## config.mk

```make
export PLATFORM = asap7
export DESIGN_NAME = axis_img_border_strip_flat
export DESIGN_NICKNAME = d
export VERILOG_FILES = /design/src/rtl/img_stream_pkg.sv /design/src/rtl/axis_img_border_strip_if.sv /design/src/rtl/axis_pix_out_reg.sv /design/src/rtl/axis_img_border_strip.sv /design/src/flat_wrapper.sv
export SDC_FILE = /design/constraint.sdc
export NUM_CORES = 1
export LEC_CHECK = 0
export BUFFER_PORTS_ARGS = -buffer_cell BUFx3_ASAP7_75t_R
export CELL_PAD_IN_SITES_DETAIL_PLACEMENT = 0
export CELL_PAD_IN_SITES_GLOBAL_PLACEMENT = 1
export CORE_ASPECT_RATIO = 1.75
export CORE_UTILIZATION = 49
export CORNER = TC
export DETAILED_ROUTE_END_ITERATION = 8
export HOLD_SLACK_MARGIN = 8.0
export PLACE_DENSITY = 0.95
export SYNTH_ARGS = -nofsm -noshare
export SYNTH_HDL_FRONTEND = slang
export SYNTH_HIERARCHICAL = 1
export SYNTH_MINIMUM_KEEP_SIZE = 0
export SYNTH_SLANG_ARGS = --single-unit
```

## constraint.sdc

```tcl
# times in ps, capacitances in fF
create_clock -name axis_aclk -period 920 [get_ports axis_aclk]
set_input_delay 184 -clock axis_aclk [delete_from_list [all_inputs] [get_ports axis_aclk]]
set_output_delay 184 -clock axis_aclk [all_outputs]
set_load 10 [all_outputs]
```

## src/rtl/img_stream_pkg.sv

```systemverilog
// rtl/img_stream_pkg.sv - shared state encodings and padded-geometry helpers for image stream blocks
package img_stream_pkg;

    localparam int PIX_W     = 16;
    localparam int PAYLOAD_W = PIX_W + 2;

    typedef enum logic [1:0] {
        ST_BORDER_ROW = 2'd0,
        ST_LEFT_PIX   = 2'd1,
        ST_DATA       = 2'd2,
        ST_RIGHT_PIX  = 2'd3
    } state_t;

    // Index of the last pixel/row of a padded dimension (interior size + 1).
    function automatic logic [15:0] pad_last(input int res);
        return 16'(res + 1);
    endfunction

endpackage

```

## src/rtl/axis_img_border_strip_if.sv

```systemverilog
// rtl/axis_img_border_strip_if.sv - pixel stream bundle with master/slave views
interface axis_img_border_strip_if;

    logic [15:0] tdata;
    logic        tvalid;
    logic        tready;
    logic        tlast;
    logic        tuser;

    modport master (
        output tdata,
        output tvalid,
        output tlast,
        output tuser,
        input  tready
    );

    modport slave (
        input  tdata,
        input  tvalid,
        input  tlast,
        input  tuser,
        output tready
    );

endinterface

```

## src/rtl/axis_pix_out_reg.sv

```systemverilog
// rtl/axis_pix_out_reg.sv - one-deep output register holding {tuser, tlast, tdata}
module axis_pix_out_reg
    import img_stream_pkg::*;
(
    input  logic                 clk,
    input  logic                 rst,
    input  logic                 in_valid,
    input  logic [PAYLOAD_W-1:0] in_data,
    output logic                 in_ready,
    output logic                 out_valid,
    output logic [PAYLOAD_W-1:0] out_data,
    input  logic                 out_ready
);

    assign in_ready = ~out_valid | out_ready;

    always_ff @(posedge clk) begin
        if (rst) begin
            out_valid <= 1'b0;
            out_data  <= '0;
        end else if (in_valid) begin
            out_valid <= 1'b1;
            out_data  <= in_data;
        end else if (out_ready) begin
            out_valid <= 1'b0;
        end
    end

endmodule

```

## src/rtl/axis_img_border_strip.sv

```systemverilog
// rtl/axis_img_border_strip.sv - strips the one-pixel border ring from a padded frame
// Optional tuser row resync enabled by defining BORDER_STRIP_RESYNC_EN.
module axis_img_border_strip
    import img_stream_pkg::*;
#(
    parameter int          IMG_RES_X     = 336,
    parameter int          IMG_RES_Y     = 256,
    parameter logic [15:0] DATA_PIX_MASK = 16'h0000
)
(
    input  logic                    axis_aclk,
    input  logic                    axis_areset,
    axis_img_border_strip_if.slave  s_axis,
    axis_img_border_strip_if.master m_axis,
    output logic                    frame_done,
    output logic                    row_err
);

    localparam logic [15:0] X_END  = 16'(IMG_RES_X);
    localparam logic [15:0] X_LAST = pad_last(IMG_RES_X);
    localparam logic [15:0] Y_LAST = pad_last(IMG_RES_Y);

    state_t         state;
    logic [15:0]    x_cnt;
    logic [15:0]    y_cnt;
    logic [15:0]    y_inc;
    state_t         row_next;
    logic           accept;
    logic           at_x_last;
    logic           row_end;
    logic           tuser_err;
    logic           fwd;
    logic           reg_ready;
    logic           out_valid;
    logic [PAYLOAD_W-1:0] fwd_data;
    logic [PAYLOAD_W-1:0] out_data;
    logic           unused_ok;

    assign at_x_last = (x_cnt == X_LAST);

`ifdef BORDER_STRIP_RESYNC_EN
    assign row_end   = at_x_last | s_axis.tuser;
    assign tuser_err = s_axis.tuser ^ at_x_last;
    assign unused_ok = s_axis.tlast;
`else
    assign row_end   = at_x_last;
    assign tuser_err = 1'b0;
    assign unused_ok = s_axis.tlast ^ s_axis.tuser;
`endif

    assign s_axis.tready = reg_ready & ~axis_areset;
    assign accept        = s_axis.tvalid & s_axis.tready;

    // A row cut short by resync drops the terminating beat, so no tlast for that row.
    assign fwd      = accept & (state == ST_DATA) & ~row_end;
    assign fwd_data = {(y_cnt == 16'd1) && (x_cnt == 16'd1),
                       (x_cnt == X_END),
                       s_axis.tdata & ~DATA_PIX_MASK};

    assign y_inc    = y_cnt + 16'd1;
    assign row_next = (y_inc == Y_LAST) ? ST_BORDER_ROW : ST_LEFT_PIX;

    always_ff @(posedge axis_aclk) begin
        if (axis_areset) begin
            state      <= ST_BORDER_ROW;
            x_cnt      <= '0;
            y_cnt      <= '0;
            frame_done <= 1'b0;
            row_err    <= 1'b0;
        end else begin
            frame_done <= 1'b0;
            row_err    <= accept & tuser_err;
            if (accept) begin
                case (state)
                    ST_BORDER_ROW: begin
                        if (row_end) begin
                            x_cnt <= '0;
                            if (y_cnt == 16'd0) begin
                                y_cnt <= 16'd1;
                                state <= ST_LEFT_PIX;
                            end else if (y_cnt == Y_LAST) begin
                                frame_done <= 1'b1;
                                y_cnt      <= '0;
                            end
                        end else begin
                            x_cnt <= x_cnt + 16'd1;
                        end
                    end
                    ST_LEFT_PIX, ST_DATA: begin
                        if (row_end) begin
                            x_cnt <= '0;
                            y_cnt <= y_inc;
                            state <= row_next;
                        end else begin
                            x_cnt <= x_cnt + 16'd1;
                            if (state == ST_LEFT_PIX)
                                state <= ST_DATA;
                            else if (x_cnt == X_END)
                                state <= ST_RIGHT_PIX;
                        end
                    end
                    default: begin
                        x_cnt <= '0;
                        y_cnt <= y_inc;
                        state <= row_next;
                    end
                endcase
            end
        end
    end

    axis_pix_out_reg u_out_reg (
        .clk       (axis_aclk),
        .rst       (axis_areset),
        .in_valid  (fwd),
        .in_data   (fwd_data),
        .in_ready  (reg_ready),
        .out_valid (out_valid),
        .out_data  (out_data),
        .out_ready (m_axis.tready)
    );

    assign m_axis.tvalid = out_valid;
    assign m_axis.tdata  = out_data[PIX_W-1:0];
    assign m_axis.tlast  = out_data[PIX_W];
    assign m_axis.tuser  = out_data[PIX_W+1];

endmodule

```

## src/flat_wrapper.sv

```systemverilog
// flat-port wrapper written by rule: the top's interface ports become plain ports
module axis_img_border_strip_flat import img_stream_pkg::*;
#(
    parameter int          IMG_RES_X     = 336,
    parameter int          IMG_RES_Y     = 256,
    parameter logic [15:0] DATA_PIX_MASK = 16'h0000
)
  (axis_aclk, axis_areset, frame_done, row_err, s_axis_tdata, s_axis_tvalid, s_axis_tlast, s_axis_tuser, s_axis_tready, m_axis_tdata, m_axis_tvalid, m_axis_tlast, m_axis_tuser, m_axis_tready);
  axis_img_border_strip_if s_axis_i ();
  axis_img_border_strip_if m_axis_i ();
  input  logic axis_aclk;
  input  logic axis_areset;
  output logic frame_done;
  output logic row_err;
  input wire logic [$bits(s_axis_i.tdata)-1:0] s_axis_tdata;
  input wire logic [$bits(s_axis_i.tvalid)-1:0] s_axis_tvalid;
  input wire logic [$bits(s_axis_i.tlast)-1:0] s_axis_tlast;
  input wire logic [$bits(s_axis_i.tuser)-1:0] s_axis_tuser;
  output wire logic [$bits(s_axis_i.tready)-1:0] s_axis_tready;
  output wire logic [$bits(m_axis_i.tdata)-1:0] m_axis_tdata;
  output wire logic [$bits(m_axis_i.tvalid)-1:0] m_axis_tvalid;
  output wire logic [$bits(m_axis_i.tlast)-1:0] m_axis_tlast;
  output wire logic [$bits(m_axis_i.tuser)-1:0] m_axis_tuser;
  input wire logic [$bits(m_axis_i.tready)-1:0] m_axis_tready;
  assign s_axis_i.tdata = s_axis_tdata;
  assign s_axis_i.tvalid = s_axis_tvalid;
  assign s_axis_i.tlast = s_axis_tlast;
  assign s_axis_i.tuser = s_axis_tuser;
  assign s_axis_tready = s_axis_i.tready;
  assign m_axis_tdata = m_axis_i.tdata;
  assign m_axis_tvalid = m_axis_i.tvalid;
  assign m_axis_tlast = m_axis_i.tlast;
  assign m_axis_tuser = m_axis_i.tuser;
  assign m_axis_i.tready = m_axis_tready;
  axis_img_border_strip #(.IMG_RES_X(IMG_RES_X), .IMG_RES_Y(IMG_RES_Y), .DATA_PIX_MASK(DATA_PIX_MASK)) u_core (.axis_aclk(axis_aclk), .axis_areset(axis_areset), .s_axis(s_axis_i), .m_axis(m_axis_i), .frame_done(frame_done), .row_err(row_err));
endmodule
```

==> key figures <==
Floorplan
  – Site Rows: 45
  – Die Width: 9.020 um
  – Die height: 14.29 um
  – Area of the die: 128.9 um2
  – Core box area: 84.64 um2
  – Starting density of the core: 0.4994
  – Io pins: 44

Synth
  – Ys flop type: DFFHQNx1
  – Cell count after synthesis: 337
  – Async set-reset flop share out of synthesis: 0
  – Syn_area_per_cell: 0.1254 um2
  – YS warnings: 34
  – Sequential share of the synthesized area: 0.3725
  – Synthesized flop and latch total: 54
  – Post-Syn Nets: 359
  – Post-Synthesis Cell Area: 42.27 um2
  – Distinct cell type count after synthesis: 32

Timing
  – Worst slew pin tran: 121.6 ps
  – Final Cycle Share: 0.5414
  – Hold Violations, Final: 0
  – Fin Setup TNS: 0 ps
  – RSZ-0062 raised after global routing: false
  – Setup Viol. Count Final: 0
  – Post-layout min period: between 400 and 500 ps
  – Clk_skew: between 4 and 5 ps
  – Fin. max-slew vios: 0
  – Worst slew margin: 0.6200
  – Peak Freq: 2008 MHz

Worst setup path
  – Critical Path AT: 314 ps
  – Slowest cell on the critical path: INVx1
  – Req. time, crit path: around 740 ps
  – WP buf/inv: 3
  – Max stage delay on crit path: 39 ps
  – Kind of end point of the critical path: primary output
  – Crit Path Max Fanout: 11
  – Worst Path Class, Setup: in -> out
  – CP delay by family, top: buffers and inverters
  – Startpoint Class: primary input
  – CP dominant cell by count: BUFx3
  – CP Cell Sequence: BUFx3 > INVx1 > AND2x2 > BUFx3

Clock network
  – CTS tree: done
  – H-tree Lvls: 2
  – CTS Buf Count: 5
  – Hold buffers post-CTS: 0
  – Post_cts resized: 0
  – Clock Sinks: 54
  – Max Buffers Root-to-Sink: 2
  – Worst-Skew Late Latency: 60 ps
  – Root Buffer: BUFx4
  – Worst-path clk slew: around 29 ps
  – Post-CTS Setup Bufs: 0

Route
  – WL final: 734 um
  – DRT iter0 DRCs: 62
  – Vias: 2877
  – Routed wire per std cell: 1.606 um
  – DR DRC count: 0
  – DRT antenna net count: 0
  – Vias/cell: between 6 and 7
  – Drt pass-1 iters: 4

Global routing
  – Largest net degree at the start of global routing: 38
  – First-pass GRT wire length: 1222 um
  – Grt ovf: 0
  – Vias in the first global route: 2815
  – GRT Total Usage: 0.07308

Placement
  – DP Area: about 46 um2
  – GP Congestion: 0.5191
  – I/O Buffers: 40
  – Final HPWL DP: 569.3 um

Cells and area
  – Share of cells above drive strength 1: 0.3760
  – Antenna diodes: 0
  – Most frequent cells in the layout: 54 x DFFHQNx1, 41 x BUFx3, 38 x INVx1
  – Net count, final: 388
  – Most common cell after layout, fill and taps aside: DFFHQNx1
  – P&R area growth vs syn: 12.49%
  – Fin area: 47.55 um2

Power
  – Post-layout power: 0.0001222 W
  – Worst vdd ir: 0.0008805 V
  – Leak: 49.11 nW
  – Power per cell area: 2569 nW/um2

Status
  – Status: finished clean

Hold path
  – Worst min-delay path class: reg -> reg

Flow run
  – Max cap viols: 0
-- sequential cells by signal (all words and copies together) (netlist names) --
signal,flops
u_core/state,2
u_core/y_cnt,16
u_core/u_out_reg/out_data,18
u_core/x_cnt,16
u_core/u_out_reg/out_valid,1
u_core/frame_done,1
-- final timing paths --
| check | startpoint | to | slack [ps] | cells past startpoint |
|---|---|---|---|---|
| min reg2reg | u_core/y_cnt[15] | u_core/y_cnt[15] | 66 | 1 |
| min | u_core/y_cnt[15] | u_core/y_cnt[15] | 66 | 1 |
| max | axis_areset | s_axis_tready | 422 | 4 |
| max reg2reg | u_core/x_cnt[0] | u_core/x_cnt[13] | 532 | 6 |
-- cell families after synthesis --
group / synth area share
AO/OA/AOI/OAI: 0.1745
XOR/XNOR: 0.01897
other: 0.001035
buffers and inverters: 0.09072
AND/OR/NAND/NOR: 0.3422
flip-flops: 0.3725
-- synth_stat cells (6+ instances only) --
cell      number  area (um2)
OAI21x1       14       1.633
OR3x1         14       1.225
OR2x2         13       1.137
AND4x1        12       1.225
OA21x2        26       2.654
DFFHQNx1      54       15.75
BUFx2         13      0.9477
AND3x1        18       1.575
OR4x1         10       1.021
NAND2x1       18       1.575
AND5x1         6      0.6998
INVx1         38       1.662
NOR2x1        25       2.187
OA211x2       10       1.166
AND2x2        27       2.362
-- layout make-up --
cell class	count	area, um2
sequential	54	15.75
timing repair buffer	41	3.587
fill	471	37.09
multi-input combinational	224	22.64
clock inverter	1	0.1166
tap	90	2.624
clock buffer	7	1.064
tie	1	0.04374
inverter	39	1.720
-- metrics by stage --
step | hold slack, ps | std cells | setup slack [ps] | utilization
after floorplan | 61.64 | 337 | 445.6 | -
after global placement | 65.70 | 449 | 421.4 | 0.5478
after detailed placement | 66.56 | 449 | 421.3 | 0.5478
after CTS | 66.86 | 457 | 421.2 | 0.5618
after global routing | 70.72 | 457 | 415.0 | 0.5618
final | 66.06 | 457 | 421.9 | 0.5618
-- routing by layer --
layer	share of wire	GRT usage	routed length (um)	up-vias
M1	-	-	-	1199
M2	0.34	0.1337	251	1550
M3	0.57	0.1709	418	95
M4	0.048	0.01712	35	33
M5	0.040	0.02677	29	0
M6	0	0	0	0
M7	0	0	0	-
-- power by group --
part / internal, W / leakage (nW) / switching (W)
logic: 0.00000275 / 35.7 / 0.00000318
clock network: 0.0000235 / 1.60 / 0.0000232
registers: 0.0000691 / 11.8 / 0.000000342
total: 0.0000954 / 49.1 / 0.0000267
No activity file was read; power rests on OpenSTA's default activity.
